**src/rtl/riscv_mem_stage_lsu_pkg.sv**
```systemverilog
// Shared RV32I funct3 / writeback-select constants and the MEM-stage LSU state type.
package riscv_mem_stage_lsu_pkg;

   localparam logic [2:0] LOAD_8        = 3'b000;
   localparam logic [2:0] LOAD_16       = 3'b001;
   localparam logic [2:0] LOAD_32       = 3'b010;
   localparam logic [2:0] LOAD_8_UNSGN  = 3'b100;
   localparam logic [2:0] LOAD_16_UNSGN = 3'b101;

   localparam logic [2:0] S_8  = 3'b000;
   localparam logic [2:0] S_16 = 3'b001;
   localparam logic [2:0] S_32 = 3'b010;

   localparam logic [1:0] RD_MEM_BYPASS_ALU       = 2'd0;
   localparam logic [1:0] RD_MEM_BYPASS_PC_PLUS_4 = 2'd1;
   localparam logic [1:0] RD_MEM_BYPASS_MEM_DATA  = 2'd2;

   localparam int unsigned LSU_DEFAULT_TIMEOUT = 255;

   typedef enum logic [1:0] {
      IDLE,
      WAIT_GNT,
      WAIT_RSP
   } lsu_state_t;

endpackage

```
**src/rtl/riscv_lsu_align.sv**
```systemverilog
// Lane alignment for the LSU: request-side byte enables, store data and misalign/illegal
// detection from the incoming op; response-side load extraction from the latched op.
module riscv_lsu_align
   import riscv_mem_stage_lsu_pkg::*;
(
   input  logic [2:0]  req_funct3,
   input  logic        req_is_load,
   input  logic [1:0]  req_addr_lo,
   input  logic [31:0] req_rs2,
   output logic [3:0]  req_be,
   output logic [31:0] req_wdata,
   output logic        req_misaligned,
   input  logic [2:0]  rsp_funct3,
   input  logic [1:0]  rsp_addr_lo,
   input  logic [31:0] rsp_rdata,
   output logic [31:0] rsp_load_data
);

   logic        legal;
   logic        size_mis;
   logic [31:0] shifted;

   always_comb begin
      legal = 1'b0;
      if (req_is_load) begin
         case (req_funct3)
            LOAD_8, LOAD_16, LOAD_32, LOAD_8_UNSGN, LOAD_16_UNSGN: legal = 1'b1;
            default: legal = 1'b0;
         endcase
      end else begin
         case (req_funct3)
            S_8, S_16, S_32: legal = 1'b1;
            default: legal = 1'b0;
         endcase
      end
   end

   // Access size lives in funct3[1:0] for both loads and stores.
   always_comb begin
      req_be    = 4'b0000;
      req_wdata = req_rs2;
      size_mis  = 1'b1;
      case (req_funct3[1:0])
         2'b00: begin
            req_be    = 4'b0001 << req_addr_lo;
            req_wdata = {4{req_rs2[7:0]}};
            size_mis  = 1'b0;
         end
         2'b01: begin
            req_be    = 4'b0011 << req_addr_lo;
            req_wdata = {2{req_rs2[15:0]}};
            size_mis  = req_addr_lo[0];
         end
         2'b10: begin
            req_be    = 4'b1111;
            req_wdata = req_rs2;
            size_mis  = (req_addr_lo != 2'b00);
         end
         default: begin
            req_be    = 4'b0000;
            req_wdata = req_rs2;
            size_mis  = 1'b1;
         end
      endcase
      req_misaligned = ~legal | size_mis;
   end

   assign shifted = rsp_rdata >> {rsp_addr_lo, 3'b000};

   always_comb begin
      case (rsp_funct3)
         LOAD_8:        rsp_load_data = {{24{shifted[7]}}, shifted[7:0]};
         LOAD_16:       rsp_load_data = {{16{shifted[15]}}, shifted[15:0]};
         LOAD_8_UNSGN:  rsp_load_data = {24'h0, shifted[7:0]};
         LOAD_16_UNSGN: rsp_load_data = {16'h0, shifted[15:0]};
         default:       rsp_load_data = shifted;
      endcase
   end

endmodule

```
**src/rtl/riscv_mem_stage_lsu.sv**
```systemverilog
// RV32I MEM stage: non-mem ops pass through in 1 cycle; loads/stores run req/gnt/rvalid (>=2 cycles)
// while stall_o holds upstream; misaligned ops and bus timeouts retire with an exception pulse.
module riscv_mem_stage_lsu
   import riscv_mem_stage_lsu_pkg::*;
#(
   parameter int unsigned TIMEOUT_CYCLES = LSU_DEFAULT_TIMEOUT,
   parameter logic [4:0]  RESET_RD       = 5'd0
) (
   input  logic        clk,
   input  logic        rst,
   input  logic        in_valid,
   input  logic        in_is_load,
   input  logic        in_is_store,
   input  logic [2:0]  in_funct3,
   input  logic [31:0] in_alu_res,
   input  logic [31:0] in_pc_plus4,
   input  logic [31:0] in_rs2,
   input  logic [4:0]  in_rd,
   input  logic        in_rd_we,
   input  logic [1:0]  in_rd_sel,
   output logic        stall_o,
   output logic        mem_req,
   output logic        mem_we,
   output logic [3:0]  mem_be,
   output logic [31:0] mem_addr,
   output logic [31:0] mem_wdata,
   input  logic        mem_gnt,
   input  logic        mem_rvalid,
   input  logic [31:0] mem_rdata,
   output logic        wb_valid,
   output logic        wb_we,
   output logic [4:0]  wb_rd,
   output logic [31:0] wb_data,
   output logic        exc_misalign,
   output logic        exc_bus_err
);

   localparam logic [15:0] TMO_LAST = 16'(TIMEOUT_CYCLES - 1);

   lsu_state_t  state_q, state_d;
   logic [15:0] tmo_cnt_q;
   logic        op_is_load_q, op_rd_we_q;
   logic [2:0]  op_funct3_q;
   logic [1:0]  op_addr_lo_q;
   logic [4:0]  op_rd_q;

   logic        mem_op, misaligned, issue, timeout, rsp_done;
   logic [3:0]  req_be;
   logic [31:0] req_wdata, load_data;

   riscv_lsu_align u_align (
      .req_funct3     (in_funct3),
      .req_is_load    (in_is_load),
      .req_addr_lo    (in_alu_res[1:0]),
      .req_rs2        (in_rs2),
      .req_be         (req_be),
      .req_wdata      (req_wdata),
      .req_misaligned (misaligned),
      .rsp_funct3     (op_funct3_q),
      .rsp_addr_lo    (op_addr_lo_q),
      .rsp_rdata      (mem_rdata),
      .rsp_load_data  (load_data)
   );

   assign mem_op   = in_valid & (in_is_load | in_is_store);
   assign issue    = (state_q == IDLE) & mem_op & ~misaligned;
   assign timeout  = (state_q != IDLE) & (tmo_cnt_q == TMO_LAST);
   // A grant that carries its response in the same cycle completes the op immediately.
   assign rsp_done = ((state_q == WAIT_GNT) & mem_gnt & mem_rvalid) |
                     ((state_q == WAIT_RSP) & mem_rvalid);

   always_ff @(posedge clk) begin
      if (rst) state_q <= IDLE;
      else     state_q <= state_d;
   end

   always_comb begin
      state_d = state_q;
      stall_o = 1'b0;
      case (state_q)
         IDLE: begin
            if (issue) begin
               state_d = WAIT_GNT;
               stall_o = 1'b1;
            end
         end
         WAIT_GNT: begin
            stall_o = ~rsp_done & ~timeout;
            if (rsp_done || timeout) state_d = IDLE;
            else if (mem_gnt)        state_d = WAIT_RSP;
         end
         WAIT_RSP: begin
            stall_o = ~rsp_done & ~timeout;
            if (rsp_done || timeout) state_d = IDLE;
         end
         default: state_d = IDLE;
      endcase
   end

   always_ff @(posedge clk) begin
      if (rst) begin
         mem_req      <= 1'b0;
         mem_we       <= 1'b0;
         mem_be       <= 4'b0000;
         mem_addr     <= '0;
         mem_wdata    <= '0;
         wb_valid     <= 1'b0;
         wb_we        <= 1'b0;
         wb_rd        <= RESET_RD;
         wb_data      <= '0;
         exc_misalign <= 1'b0;
         exc_bus_err  <= 1'b0;
         tmo_cnt_q    <= '0;
         op_is_load_q <= 1'b0;
         op_rd_we_q   <= 1'b0;
         op_funct3_q  <= '0;
         op_addr_lo_q <= '0;
         op_rd_q      <= '0;
      end else begin
         wb_valid     <= 1'b0;
         exc_misalign <= 1'b0;
         exc_bus_err  <= 1'b0;
         tmo_cnt_q    <= (state_q == IDLE) ? 16'd0 : tmo_cnt_q + 16'd1;

         if ((state_q == IDLE) && in_valid) begin
            if (issue) begin
               mem_req      <= 1'b1;
               mem_we       <= in_is_store;
               mem_be       <= req_be;
               mem_addr     <= {in_alu_res[31:2], 2'b00};
               mem_wdata    <= in_is_store ? req_wdata : 32'h0;
               op_is_load_q <= in_is_load;
               op_rd_we_q   <= in_rd_we;
               op_funct3_q  <= in_funct3;
               op_addr_lo_q <= in_alu_res[1:0];
               op_rd_q      <= in_rd;
            end else if (mem_op) begin
               wb_valid     <= 1'b1;
               wb_we        <= 1'b0;
               wb_rd        <= in_rd;
               exc_misalign <= 1'b1;
            end else begin
               wb_valid <= 1'b1;
               wb_we    <= in_rd_we & (in_rd != 5'd0);
               wb_rd    <= in_rd;
               wb_data  <= (in_rd_sel == RD_MEM_BYPASS_PC_PLUS_4) ? in_pc_plus4 : in_alu_res;
            end
         end

         if ((state_q == WAIT_GNT) && (mem_gnt || timeout)) mem_req <= 1'b0;

         if (rsp_done) begin
            wb_valid <= 1'b1;
            wb_rd    <= op_rd_q;
            wb_we    <= op_is_load_q & op_rd_we_q & (op_rd_q != 5'd0);
            if (op_is_load_q) wb_data <= load_data;
         end else if (timeout) begin
            wb_valid    <= 1'b1;
            wb_we       <= 1'b0;
            wb_rd       <= op_rd_q;
            exc_bus_err <= 1'b1;
         end
      end
   end

endmodule
```
**config.mk**
```make
export PLATFORM = ihp-sg13g2
export DESIGN_NAME = riscv_mem_stage_lsu
export DESIGN_NICKNAME = d
export VERILOG_FILES = /design/src/rtl/riscv_mem_stage_lsu_pkg.sv /design/src/rtl/riscv_lsu_align.sv /design/src/rtl/riscv_mem_stage_lsu.sv
export SDC_FILE = /design/constraint.sdc
export NUM_CORES = 1
export LEC_CHECK = 0
export BUFFER_PORTS_ARGS = -buffer_cell sg13g2_buf_2
export CELL_PAD_IN_SITES_DETAIL_PLACEMENT = 0
export CELL_PAD_IN_SITES_GLOBAL_PLACEMENT = 1
export CORE_UTILIZATION = 45
export DETAILED_ROUTE_END_ITERATION = 8
export PLACE_DENSITY = 0.94
export SYNTH_ARGS = -nofsm -noshare
export SYNTH_HDL_FRONTEND = slang
export SYNTH_SLANG_ARGS = --single-unit
```
**constraint.sdc**
```tcl
create_clock -name clk -period 3.2 [get_ports clk]
set_clock_uncertainty 0.05 [all_clocks]
set_input_delay 0.16 -clock clk [delete_from_list [all_inputs] [get_ports clk]]
set_output_delay 0.16 -clock clk [all_outputs]
set_load 0.05 [all_outputs]
```
# After elaboration in Yosys (flattened, before gate mapping)
# Cells that the tools add are included.
[op_classes] shifts=3 add_sub_neg=1 n_mul=0 n_div=0 reduce_logical=23 muxes=36 magnitude_cmp=0 bitwise=19 n_eq_ne=17
[ops] operator="$mux W32" count=7
[ops] operator="$pmux W32 S4" count=1
[ops] operator="$pmux W32 S2" count=1
[ops] operator="$shr A32 B5 Y32" count=1
[ops] operator="$mux W5" count=4
[ops] operator="$add A16 B1 Y16 const B" count=1
[ops] operator="$eq A16 B8 Y1 const B" count=1
[ops] operator="$mux W1" count=15
[ops] operator="$eq A3 B3 Y1 const B" count=4
[ops] operator="$pmux W4 S3" count=1
[ops] operator="$and A1 B1 Y1" count=11
[ops] operator="$reduce_bool A5 Y1" count=2
[ops] operator="$mux W2" count=4
[ops] operator="$reduce_or A2 Y1" count=4
[ops] operator="$eq A2 B1 Y1 const B" count=3
[ops] operator="$eq A3 B1 Y1 const B" count=2
[ops] operator="$logic_not A3 Y1" count=2
[ops] operator="$pmux W2 S3" count=1
[ops] operator="$reduce_or A3 Y1" count=2
[ops] operator="$not A1 Y1" count=5
[ops] operator="$reduce_or A5 Y1" count=1
[ops] operator="$eq A2 B2 Y1 const B" count=2
[ops] operator="$logic_not A2 Y1" count=2
[ops] operator="$reduce_and A2 Y1" count=2
[ops] operator="15 further kinds" count=20
[word_totals] in_bits=146 ramBits=0 latchBits=0 wordCells=117 register_bits=139 n_memories=0 mem_bits_ro=0 output_inout_bits=112

# Logic depth before layout (Yosys ltp)
# Gate-level depths: netlist of run 1.
[logic_depth] word_depth=12 depth_mapped=9 mapped_depth_nobuf=5

# By module
# Synthesis of run 1 repeated with hierarchy kept, for this count alone.
[unflattened] cells_unflattened=936 area_unflattened_um2=14475.2
[modules_own_cells] module="riscv_mem_stage_lsu" area_per_inst_um2=12347.0 seq_area_each_um2=6809.4 cells_each=725 n_inst=1
[modules_own_cells] module="riscv_lsu_align" area_per_inst_um2=2128.2 seq_area_each_um2=0.0 cells_each=211 n_inst=1

# Least setup slack after synthesis of run 1
# OpenSTA, ideal clock, no wires.
[synth_timing] kind="flip-flop to output port" start="register tmo_cnt_q[13]" end="output port stall_o" arrival_ns=1.099 path_buffers=2 path_stages_with_launch=8 required_ns=2.990 slack_ns=1.891 cell_sequence="dfrbpq_1 or4_1 nor4_1 nand3_1 buf_1 buf_2 nand3_1 nand2_1"
[synth_via] elab_chain_len=5
[synth_lines] element="start, declared" line="riscv_mem_stage_lsu.sv:41" text="logic [15:0] tmo_cnt_q;"
[synth_lines] element="start signal, assigned" line="riscv_mem_stage_lsu.sv:123" text="tmo_cnt_q <= (state_q == IDLE) ? 16'd0 : tmo_cnt_q + 16'd1;"
[synth_lines] element="$eq A16 B8 Y1" line="riscv_mem_stage_lsu.sv:67" text="assign timeout = (state_q != IDLE) & (tmo_cnt_q == TMO_LAST);"
[synth_lines] element="$and A1 B1 Y1" line="riscv_mem_stage_lsu.sv:67"
[synth_lines] element="$not A1 Y1" line="riscv_mem_stage_lsu.sv:88, riscv_mem_stage_lsu.sv:93"
[synth_lines] element="$and A1 B1 Y1" line="riscv_mem_stage_lsu.sv:88, riscv_mem_stage_lsu.sv:93"
[synth_lines] element="$pmux W1 S2" line="riscv_mem_stage_lsu.sv:80" text="case (state_q)"
[synth_lines] element="end, declared" line="riscv_mem_stage_lsu.sv:21" text="output logic stall_o,"
# No other way between the ends.

# Final worst setup path of run 1
# Same ends and word-level chain as after synthesis.

==> PnR_summary.wiki, run 1 <==
{| class="wikitable"
! Metric !! Value
|-
| Antenna violations before repair || 0
|-
| Via count of the first global-routing pass || 7,970
|-
| CTS sink count || about 140
|-
| Predominant post-synthesis flop cell || dfrbpq_1
|-
| Synthesis-stage register bit count || 139
|-
| Ordered cell list for the critical path || or4_1, nor4_1, nand3_1, buf_1, nand3_1, nand2_1, buf_2
|-
| Outcome || finished, violations left
|-
| Placeable core area || 0.0309 mm2
|-
| Residual DRC || 0
|-
| Static leakage || approximately 830 nW
|-
| Worst skew pair latency || 0.37 ns
|-
| Dpl ws || 1.40 ns
|-
| Largest stage delay on the critical path || 0.30 ns
|-
| Logic gate share of total power || 10.2%
|-
| Crit path buffers/inverters || 2
|-
| TritonRoute pass-1 iters || 4
|-
| CTS Root Cell || buf_8
|-
| Largest net degree at the start of global routing || 17
|-
| Hold Crit Class || input pin to register
|-
| Metal4 global-route usage || 0%
|-
| # resized after CTS || 0
|-
| Post-DP HPWL || 29.6 mm
|-
| P&R area growth vs syn || 39.9%
|-
| Post-route total power || 5.10 mW
|-
| Synthesis warning total || 1
|-
| Placer Congestion || around 0.59
|-
| Detail Route Antenna Nets || 0
|-
| Number of distinct library cells after synthesis || 35
|-
| Clock network power share || 41.8%
|-
| Finish-stage setup viols || 0
|-
| Final standard cell area without fillers || 0.0200 mm2
|-
| Slowest-stage cell, CP || nand3_1
|-
| Dominant cell type by area after synthesis || dfrbpq_1
|-
| Antenna diode count || 0
|-
| CTS Buf Count || 49
|-
| Clock buffer depth || 3
|-
| Initial Utilization || 46.2%
|-
| Worst EP required || 2.99 ns
|-
| Number of buffer cells added on primary ports || ~260
|-
| Violated checks || max-fanout violations
|-
| Maximum net fanout on the critical path || 7
|-
| Via count normalized by instance count || 5.58
|-
| Share of post-route cells with drive strength above 1 || 22.7%
|-
| Setup repair after global routing missed its margin || false
|-
| Most used cell along the critical path || nand3_1
|-
| Kind of capture point of the worst setup path || output pin
|-
| Synth area leaders || dfrbpq_1 48%, mux2_1 12%, nand2_1 8.8%, a21oi_1 7.8%, nand3_1 3.8%
|-
| Power Density || 256 mW/mm2
|-
| Max-Slew Margin vs Limit || 80.1%
|-
| Internal power of the cells || 4.14 mW
|-
| CTS tree || built
|-
| Number of violations of the max-capacitance limit || 0
|-
| DR WL/cell || 27.0 um
|-
| Worst slew pin tran || 0.499 ns
|-
| Net switching power of the design || 961 uW
|-
| Metal3 demand-to-capacity share in global routing || 17.5%
|-
| Post-Syn Area per Cell || ~16 um2
|-
| Overall global routing resource usage || 10.8%
|-
| Setup TNS || 0 ns
|-
| Total gr overflow || 0
|-
| Post-synthesis cell count || 874
|-
| Maximum clock rate || 505 MHz
|-
| WS Path Type || register to output pin
|-
| Full die area || approximately 0.045 mm2
|-
| Layer with the highest usage || Metal2
|-
| Number of tapcells || 0
|-
| Netlist area before placement || 0.0143 mm2
|-
| Final layout net count || roughly 1,500
|-
| Switch share || 18.8%
|-
| Floorplan die height || approximately 210 um
|-
| Share of the synthesized area in the top cell type || 47.7%
|-
| Number of hold violations in the final report || 0
|-
| Share of total power in sequential cells || 48.0%
|-
| Pins over their slew limit || 0
|-
| Number of DRC markers after the initial detailed-route iteration || between 300 and 400
|-
| Global-route track usage on Metal2 || a little over a quarter
|-
| Crit path time final || 1.98 ns
|-
| Total via count after detailed routing || just under 8,000
|-
| Post-CTS setup buffer count || 0
|-
| Chip Width || 213 um
|-
| Final Core Density || 64.6%
|-
| Top Ports || 258
|-
| Critical path launch point type || register
|-
| Arrival time at the worst endpoint || roughly 1.8 ns
|-
| Worst supply voltage drop on vdd || 8900 uV
|-
| Largest delay contributor family on the critical path || simple AND/OR/NAND/NOR gates
|-
| Share of synthesized area occupied by flip-flops and latches || 47.7%
|-
| Worst-case setup margin in the final layout || 1.22 ns
|-
| Wire length of the first global-routing pass || 56.2 mm
|-
| Clock input transition at the sequential cells of the worst setup and hold paths || 0.03 ns
|-
| Area after detailed placement || 0.0174 mm2
|-
| Routed Wire Length || 37.7 mm
|-
| Period Utilization, post-route || 61.9%
|-
| Leading cell types in the layout, fill and taps excluded || 256 x buf_2, 174 x nand2_1, 139 x dfrbpq_1, 139 x tiehi, 122 x a21oi_1
|-
| Placement Rows || 46
|-
| Max-fanout violation count || 1
|-
| Most common cell after layout, fill and taps aside || buf_2
|-
| Number of H-tree branching levels || 5
|}
## routing by layer
| layer | share of wire, % | up-vias | routed length, um |
|---|---|---|---|
| Metal5 | 0.037 | - | 14 |
| Metal1 | - | 3994 | - |
| Metal2 | 51 | 3593 | 19200 |
| Metal3 | 46 | 194 | 17400 |
| Metal4 | 2.8 | 2 | 1050 |
## sequential cells by signal (all words and copies together) (netlist names)
signal,count
wb_data,32
tmo_cnt_q,16
wb_valid,1
state_q,2
op_rd_q,5
mem_we,1
mem_addr,30
op_addr_lo_q,2
exc_misalign,1
wb_rd,5
wb_we,1
mem_be,4
op_is_load_q,1
op_rd_we_q,1
mem_wdata,32
exc_bus_err,1
op_funct3_q,3
mem_req,1
## path summary, 6_finish.rpt
check | from | endpoint | slack, ns | cells past startpoint
min reg2reg | mem_wdata[2] | mem_wdata[2] | 0.24 | 2
max reg2reg | state_q[0] | mem_wdata[14] | 1.45 | 8
max | tmo_cnt_q[13] | stall_o | 1.22 | 7
min | in_rs2[24] | mem_wdata[24] | 0.04 | 5
## synth_stat cells, types with 6 or more instances
cell,count
nand2_1,174
dfrbpq_1,139
a21oi_1,122
mux2_1,96
nand3_1,60
o21ai_1,49
buf_1,38
buf_2,26
nor2b_1,21
nor2_1,19
inv_1,18
or2_1,13
nand2b_1,11
a22oi_1,10
xor2_1,9
buf_8,8
nor3_1,8
a221oi_1,6
## through the flow
step	instances	hold WS (ns)
6_report	1394	0.0356
5_1_grt	1394	0.00763
4_1_cts	1394	0.00147
3_5_place_dp	1275	0.238
3_3_place_gp	1275	0.234
2_1_floorplan	1013	0.212
## logic make-up after synthesis
| family | count (synthesis) | share of synthesized area, % |
|---|---|---|
| other | 2 | 0.102 |
| muxes | 97 | 12.5 |
| buffers and inverters | 96 | 6.15 |
| xor gates and xnor gates | 14 | 1.42 |
| AOI/OAI and AO/OA | 195 | 13.0 |
| DFF | 139 | 47.7 |
| and+or+nand+nor | 331 | 19.1 |
## final cells by class
cell class                      count  area (um2)
Clock buffer                       49        1500
Clock inverter                     11        59.9
Fill cell                        1519       10900
Inverter                           19         105
Multi-Input combinational cell    637        6570
Sequential cell                   139        6810
Tie cell                          141        1020
Timing Repair Buffer              398        3890
## worst min-delay path, stage by stage
cell and delay, ns:
buf_2 0.06, nand2_1 0.04, o21ai_1 0.05, nand3_1 0.05
a21oi_1 0.06
## power by group through the flow
stage / registers [mW] / clock network (mW) / logic (mW)
after floorplan: 2.54 / 0 / 0.229
after global placement: 2.47 / 0 / 0.461
after detailed placement: 2.47 / 0 / 0.464
after CTS: 2.45 / 2.16 / 0.512
after global routing: 2.45 / 2.24 / 0.559
final: 2.45 / 2.13 / 0.521
## timing repair
action / 4_1_cts / 5_1_grt
endpoints found under the setup margin: 0 / 0
hold buffers: 59 / 0
hold endpoints to repair: 62 / 0
(Power assumes the default switching activity.)
==> run 2, diff against run 1 <==
--- a/config.mk
+++ b/config.mk
@@ -5,12 +5,13 @@
 export SDC_FILE = /design/constraint.sdc
 export NUM_CORES = 1
 export LEC_CHECK = 0
+export ABC_AREA = 1
 export BUFFER_PORTS_ARGS = -buffer_cell sg13g2_buf_2
 export CELL_PAD_IN_SITES_DETAIL_PLACEMENT = 0
 export CELL_PAD_IN_SITES_GLOBAL_PLACEMENT = 1
-export CORE_UTILIZATION = 45
+export CORE_UTILIZATION = 36
 export DETAILED_ROUTE_END_ITERATION = 8
-export PLACE_DENSITY = 0.94
+export PLACE_DENSITY = 0.83
 export SYNTH_ARGS = -nofsm -noshare
 export SYNTH_HDL_FRONTEND = slang
 export SYNTH_SLANG_ARGS = --single-unit
==> constraint.sdc (replaced) <==
create_clock -name clk -period 1.65 [get_ports clk]
set_clock_uncertainty 0.05 [all_clocks]
set_input_delay 0.0825 -clock clk [delete_from_list [all_inputs] [get_ports clk]]
set_output_delay 0.0825 -clock clk [all_outputs]
set_load 0.05 [all_outputs]
==> run 2 against run 1 <==
  * The flow still finishes with violations (max-fanout violations)
  * Synthesized cell count is 7.9% higher
  * Flip-flop and latch count stayed put
  * Register-to-register slack worse by 1.3 ns
==> PnR_summary.wiki, run 2 <==
{| class="wikitable"
! Metric !! Value
|-
| Placeable core area || 0.0374 mm2
|-
| DR WL/cell || approximately 26 um
|-
| Internal power of the cells || 8.11 mW
|-
| Count of cells along the worst register-to-register path || 8
|-
| Global-route track usage on Metal2 || about a quarter
|-
| Metal4 global-route usage || 0.240%
|-
| CTS Root Cell || buf_8
|-
| Total gr overflow || 0
|-
| CTS tree || built
|-
| Top Ports || 258
|-
| Final Non-Filler Cells || 1,566
|-
| Wire length of the first global-routing pass || 60.4 mm
|-
| Post-Syn Area per Cell || 14.5 um2
|-
| Share of the synthesized area in the top cell type || 49.9%
|-
| Initial Utilization || 36.5%
|-
| Hold Crit Class || input pin to register
|-
| Dpl cells || between 1,000 and 1,500
|-
| Pins over their slew limit || 0
|-
| Max-Slew Margin vs Limit || 84.8%
|-
| Maximum net fanout on the critical path || 4
|-
| Total via count after detailed routing || 8,394
|-
| Share of post-route cells with drive strength above 1 || 22.5%
|-
| Worst skew pair latency || 0.38 ns
|-
| Switch share || approximately 20%
|-
| Worst reg-to-reg setup slack || 0.17 ns
|-
| P&R area growth vs syn || 53.6%
|-
| Number of H-tree branching levels || 5
|-
| Max-fanout violation count || 1
|-
| Final layout net count || around 1,700
|-
| Number of distinct library cells after synthesis || 30
|-
| Critical path launch point type || register
|-
| Logic gate share of total power || 11.5%
|-
| Predominant post-synthesis flop cell || dfrbpq_1
|-
| Static leakage || about 1200 nW
|-
| CTS sink count || 139
|-
| Floorplan die height || 230 um
|-
| Worst EP required || 1.52 ns
|-
| Placement Rows || 51
|-
| Post-route total power || 10.1 mW
|-
| Most common cell after layout, fill and taps aside || buf_2
|-
| TritonRoute pass-1 iters || 4
|-
| Capturing instance or port of the critical path || stall_o
|-
| Synth area leaders || dfrbpq_1 50%, a21oi_1 12%, nand2_1 7.8%, o21ai_1 5.5%, inv_1 3.5%
|-
| Net switching power of the design || 2.02 mW
|-
| Clock input transition at the sequential cells of the worst setup and hold paths || 0.03 ns
|-
| Arrival time at the worst endpoint || 1.44 ns
|-
| Antenna diode count || 0
|-
| Number of tapcells || 0
|-
| Number of buffer cells added on primary ports || 255
|-
| Detail Route Antenna Nets || 0
|-
| Maximum clock rate || approximately 640 MHz
|-
| Crit path time final || 1.57 ns
|-
| Setup repair after global routing missed its margin || true
|-
| Power Density || 484 mW/mm2
|-
| Post-synthesis cell count || 943
|-
| Synthesis-stage register bit count || 139
|-
| Origin of the critical flop-to-flop path || op_addr_lo_q[0]
|-
| Number of hold violations in the final report || 0
|-
| Kind of capture point of the worst setup path || output pin
|-
| WS Path Type || register to output pin
|-
| Leading cell types in the layout, fill and taps excluded || 264 x buf_2, 185 x a21oi_1, 144 x nand2_1
|-
| Share of synthesized area occupied by flip-flops and latches || 49.9%
|-
| Routed Wire Length || 41.1 mm
|-
| Via count normalized by instance count || roughly 5.4
|-
| Final Core Density || a little under three fifths
|-
| Synthesis warning total || 1
|-
| Number of violations of the max-capacitance limit || 0
|-
| Finish-stage setup viols || 0
|-
| Clock network power share || between 40% and 50%
|-
| Via count of the first global-routing pass || roughly 8,600
|-
| Netlist area before placement || 0.0136 mm2
|-
| Period Utilization, post-route || a little over nine tenths
|-
| Overall global routing resource usage || 10.0%
|-
| Antenna violations before repair || 0
|-
| Top post-synthesis cells by count || 185 x a21oi_1, 146 x nand2_1, 139 x dfrbpq_1, 88 x inv_1, 83 x o21ai_1
|-
| Full die area || 0.0527 mm2
|-
| Dominant cell type by area after synthesis || dfrbpq_1
|-
| Layer with the highest usage || Metal2
|-
| Setup TNS || 0 ns
|-
| Largest net degree at the start of global routing || 17
|-
| Largest registers in the final layout || mem_wdata x32, wb_data x32, mem_addr x30
|-
| Worst slew pin tran || 0.381 ns
|-
| Violated checks || max-fanout violations
|-
| CTS Buf Count || between 40 and 50
|-
| Chip Width || 230 um
|-
| Crit. Startpoint || state_q[0]
|-
| Placer Congestion || roughly 0.58
|-
| End of the worst register-to-register path || wb_data[1]
|-
| Number of DRC markers after the initial detailed-route iteration || 491
|-
| Share of total power in sequential cells || 47.2%
|-
| Clock buffer depth || 3
|-
| Metal3 demand-to-capacity share in global routing || 16.0%
|-
| Worst supply voltage drop on vdd || 15,300 uV
|-
| Outcome || finished, violations left
|-
| Post-DP HPWL || 31.5 mm
|-
| Hold WS || 0.0213 ns
|-
| Hold-critical path depth || 5
|-
| Most frequently used cell type in the post-synthesis netlist || a21oi_1
|-
| Residual DRC || 0
|}
==> run 2: cell types whose count changed in the layout (fill, tap and decap cells not counted), moves of 30 or more <==
cell	delta
nand2_1	-30
nand3_1	-42
dlygate4sd3_1	+68
a21oi_1	+63
mux2_1	-89
o21ai_1	+34
inv_1	+68
nor2_1	+42
==> run 2: cell type report <==
cell class,count,area [um2]
Multi-Input combinational cell,641,5760
Clock buffer,49,1500
Timing Repair Buffer,490,5240
Sequential cell,139,6820
Clock inverter,11,59.9
Fill cell,2088,16400
Inverter,95,541
Tie cell,141,1020
==> run 2: per-stage QoR <==
step | setup slack [ns] | cell area [um2]
6_report | 0.0781 | 20900
5_1_grt | -0.0707 | 20900
4_1_cts | 0.00266 | 20800
3_5_place_dp | 0.135 | 17100
3_3_place_gp | 0.153 | 17100
2_1_floorplan | 0.304 | 14600
==> run 2: cells by family (layout without fill, tap and decap cells) <==
group / after synthesis / after routing / synth area share [%]
and+or+nand+nor: 321 / 321 / 19.0
muxes: 7 / 7 / 0.932
AOI/OAI and AO/OA: 313 / 313 / 22.0
other: 2 / 141 / 0.106
buffers and inverters: 161 / 645 / 8.01
DFF: 139 / 139 / 49.9
==> run 2: critical path, stage by stage, from the launching register on <==
cell and delay (ns):
dfrbpq_2 0.20, nor2b_1 0.10, inv_1 0.08, nor2_2 0.07, o21ai_1 0.09, nand2_2 0.08, buf_8 0.08, nor2_2 0.03
nand3b_1 0.19, buf_8 0.14
==> run 2: what timing repair did <==
| item | in CTS | in global routing |
|---|---|---|
| pin swaps | 4 | 7 |
| setup endpoints to repair | 1 | 45 |
| resized for setup | 6 | 19 |
| endpoints found under the hold margin | 116 | 4 |
| setup buffers | 3 | 9 |
| hold buffers | 123 | 4 |
==> run 2: worst min path at each step <==
| stage | slack (ns) | to | from |
|---|---|---|---|
| floorplan | 0.15 | state_q[1] | mem_gnt |
| global placement | 0.22 | mem_addr[20] | mem_addr[20] |
| detailed placement | 0.23 | mem_addr[15] | mem_addr[15] |
| CTS | 0.005 | wb_data[9] | mem_rdata[9] |
| global route | 0.03 | mem_wdata[24] | in_rs2[24] |
| finish | 0.02 | wb_data[12] | mem_rdata[12] |
==> run 2: power groups by stage <==
stage	combinational [mW]	sequential (mW)	clock, mW
after global routing	1.26	4.79	4.39
after detailed placement	0.941	4.82	0
after floorplan	0.395	4.99	0
after CTS	1.14	4.78	4.22
final	1.17	4.79	4.18
after global placement	0.934	4.82	0
==> run 2: layer usage <==
layer   vias up  wire (um)  share of wire, %
Metal1     4385          -                 -
Metal2     3820      21900                53
Metal3      189      18000                44
Metal4        0       1150               2.8
Metal5        -          0                 0
==> run 3, diff against run 2 <==
--- a/config.mk
+++ b/config.mk
@@ -12,6 +12,7 @@
 export CORE_UTILIZATION = 36
 export DETAILED_ROUTE_END_ITERATION = 8
 export PLACE_DENSITY = 0.83
+export RECOVER_POWER = 100
 export SYNTH_ARGS = -nofsm -noshare
 export SYNTH_HDL_FRONTEND = slang
 export SYNTH_SLANG_ARGS = --single-unit
==> run 3 against run 2 <==
  * Sequential power hardly changed
  * First-iteration DRC count is 6.9% lower
  * Design area is 0.96% lower
  * Via count is 0.23% lower
  * Clock-buffer cell count stayed put
  * The run still ends with max-fanout violations unresolved
  * Cell count stayed put
  * Flip-flop and latch count stayed put
  * Global-route usage stayed put
  * Power is 0.26% lower
==> PnR_summary.wiki, run 3 (synthesis gave the netlist of run 2 again) <==
{| class="wikitable"
! Metric !! Value
|-
| Worst slew pin tran || 0.380 ns
|-
| Worst skew pair latency || 0.38 ns
|-
| Via count of the first global-routing pass || 8,627
|-
| Count of cells along the worst register-to-register path || 8
|-
| Most used cell along the critical path || nor2_2
|-
| Worst-case setup margin in the final layout || 0.0809 ns
|-
| Origin of the critical flop-to-flop path || op_addr_lo_q[0]
|-
| Max-Slew Margin vs Limit || a little over four fifths
|-
| Crit path time final || between 1.5 and 2 ns
|-
| Top Ports || 258
|-
| Finish-stage setup viols || 0
|-
| Worst supply voltage drop on vdd || between 10,000 and 15,000 uV
|-
| Clock buffer depth || 3
|-
| Internal power of the cells || between 8 and 9 mW
|-
| Max-fanout violation count || 1
|-
| DR WL/cell || 26.2 um
|-
| Maximum net fanout on the critical path || 3
|-
| Static leakage || 1180 nW
|-
| Total area of multi-input combinational cells || 0.00576 mm2
|-
| Number of buffer cells added on primary ports || roughly 260
|-
| Worst EP required || 1.52 ns
|-
| Placer Congestion || between 0.5 and 0.6
|-
| Leading cell types in the layout, fill and taps excluded || 207 x buf_1, 185 x a21oi_1, 153 x buf_2
|-
| CTS tree || built
|-
| Crit. Startpoint || tmo_cnt_q[11]
|-
| Switch share || 20.0%
|-
| Violated checks || max-fanout violations
|-
| Crit path buffers/inverters || 2
|-
| Antenna diode count || 0
|-
| Area after detailed placement || 0.0171 mm2
|-
| Footprint of the flip-flops and latches || 0.00682 mm2
|-
| Final Core Density || between 50% and 60%
|-
| Slowest-stage cell, CP || dfrbpq_2
|-
| Kind of capture point of the worst setup path || output pin
|-
| Setup repair after global routing missed its margin || true
|-
| P&R area growth vs syn || 52.1%
|-
| Detail Route Antenna Nets || 0
|-
| Number of DRC markers after the initial detailed-route iteration || 457
|-
| Clock network power share || 41.4%
|-
| Number of violations of the max-capacitance limit || 0
|-
| Antenna violations before repair || 0
|-
| Final layout net count || roughly 1,700
|-
| Pins over their slew limit || 0
|-
| Total via count after detailed routing || approximately 8,400
|-
| Routed Wire Length || between 40 and 50 mm
|-
| Number of tapcells || 0
|-
| Ordered cell list for the critical path || nor2_2, nand3b_1, nor2_2, nand3_1, nand2_2, buf_8, nor2_2, nand3b_1, buf_8
|-
| Floorplan die height || 230 um
|-
| Clock input transition at the sequential cells of the worst setup and hold paths || 0.03 ns
|-
| Outcome || finished, violations left
|-
| Largest net degree at the start of global routing || 17
|-
| Maximum clock rate || roughly 640 MHz
|-
| Dpl ws || 0.135 ns
|-
| Largest stage delay on the critical path || 0.19 ns
|-
| Chip Width || between 200 and 250 um
|-
| Sum of Metal4 wire segment lengths after detailed routing || 1.04 mm
|-
| Initial Utilization || 36.5%
|-
| Largest registers in the final layout || mem_wdata x32, wb_data x32, mem_addr x30
|-
| Placement Rows || 51
|-
| End of the worst register-to-register path || wb_data[1]
|-
| Number of fillers in the final layout || approximately 2,100
|-
| Setup TNS || 0 ns
|-
| Critical path launch point type || register
|-
| Power Density || 487 mW/mm2
|-
| Wire length of the first global-routing pass || 60.4 mm
|-
| Most common cell after layout, fill and taps aside || buf_1
|-
| Net switching power of the design || 2.02 mW
|-
| Total routed wire length on the Metal2 layer || roughly 22 mm
|-
| Share of post-route cells with drive strength above 1 || 15.4%
|-
| Largest delay contributor family on the critical path || simple AND/OR/NAND/NOR gates
|-
| Highest Signal Layer || Metal5
|-
| WS Path Type || register to output pin
|-
| Arrival time at the worst endpoint || 1.44 ns
|-
| Hold-critical path depth || 5
|-
| Share of total power in sequential cells || between 40% and 50%
|-
| Via count normalized by instance count || 5.35
|-
| Period Utilization, post-route || 95.1%
|-
| Worst hold start || mem_rdata[9]
|-
| Residual DRC || 0
|-
| Hold Crit Class || input pin to register
|-
| WL Metal3 || 18.0 mm
|-
| Number of hold violations in the final report || 0
|-
| CTS Buf Count || just under 50
|-
| Worst reg-to-reg setup slack || 0.17 ns
|-
| Post-DP HPWL || 31.5 mm
|-
| Hold EP || wb_data[9]
|-
| TritonRoute pass-1 iters || 4
|-
| Total gr overflow || 0
|-
| Placeable core area || 0.0374 mm2
|-
| Full die area || approximately 0.053 mm2
|-
| Overall global routing resource usage || between 10 and 15%
|-
| CTS Root Cell || buf_8
|-
| Logic gate share of total power || 11.3%
|-
| Final standard cell area without fillers || 0.0207 mm2
|-
| CTS sink count || 139
|-
| Number of H-tree branching levels || 5
|}
==> run 3: worst register-to-register path: cells and delay by family, from the launching register on <==
family | cells | stage delay, ns
buf+inv | 3 | 0.54
flops | 1 | 0.23
compound gates | 3 | 0.23
mux | 1 | 0.22
simple gates | 1 | 0.07
==> run 3: layout make-up <==
class                   count  area share (%)
inverters                  95            2.61
clock buffers              49            7.25
flip-flops and latches    139            32.9
repair buffers            490            24.3
clock inverters            11           0.289
multi-input cells         641            27.8
tie cells                 141            4.93
==> run 3: what timing repair did <==
| action | CTS | global route |
|---|---|---|
| setup buffers | 3 | 9 |
| hold buffers | 123 | 4 |
| setup endpoints to repair | 1 | 45 |
| resized for setup | 6 | 19 |
| hold endpoints to repair | 116 | 4 |
| pin swaps | 4 | 7 |
==> run 3: worst max path at each step <==
stage	endpoint	slack (ns)	depth (start not counted)
2_1_floorplan	stall_o	0.30	10
3_3_place_gp	wb_data[1]	0.15	8
3_5_place_dp	wb_data[25]	0.13	9
4_1_cts	stall_o	0.003	9
5_1_grt	stall_o	-0.07	9
6_report	stall_o	0.08	9
==> run 3: per-stage QoR <==
step                      instances  total power, mW  hold slack [ns]
final                          1566             10.1           0.0175
after global routing           1566             10.4           0.0272
after CTS                      1553             10.1          0.00539
after detailed placement       1367             5.76            0.228
after global placement         1367             5.75            0.224
after floorplan                1082             5.39            0.154
==> run 3: per-layer routing <==
metal | up-vias | track usage (%)
Metal3 | 186 | 16.0
Metal2 | 3803 | 24.7
Metal1 | 4384 | -
Metal4 | 2 | 0.240
Metal5 | - | 0
==> run 3: power groups by stage <==
| stage | sequential (mW) | combinational, mW | clock [mW] |
|---|---|---|---|
| after CTS | 4.78 | 1.14 | 4.22 |
| final | 4.78 | 1.14 | 4.18 |
| after floorplan | 4.99 | 0.395 | 0 |
| after global placement | 4.82 | 0.934 | 0 |
| after detailed placement | 4.82 | 0.941 | 0 |
| after global routing | 4.79 | 1.24 | 4.39 |
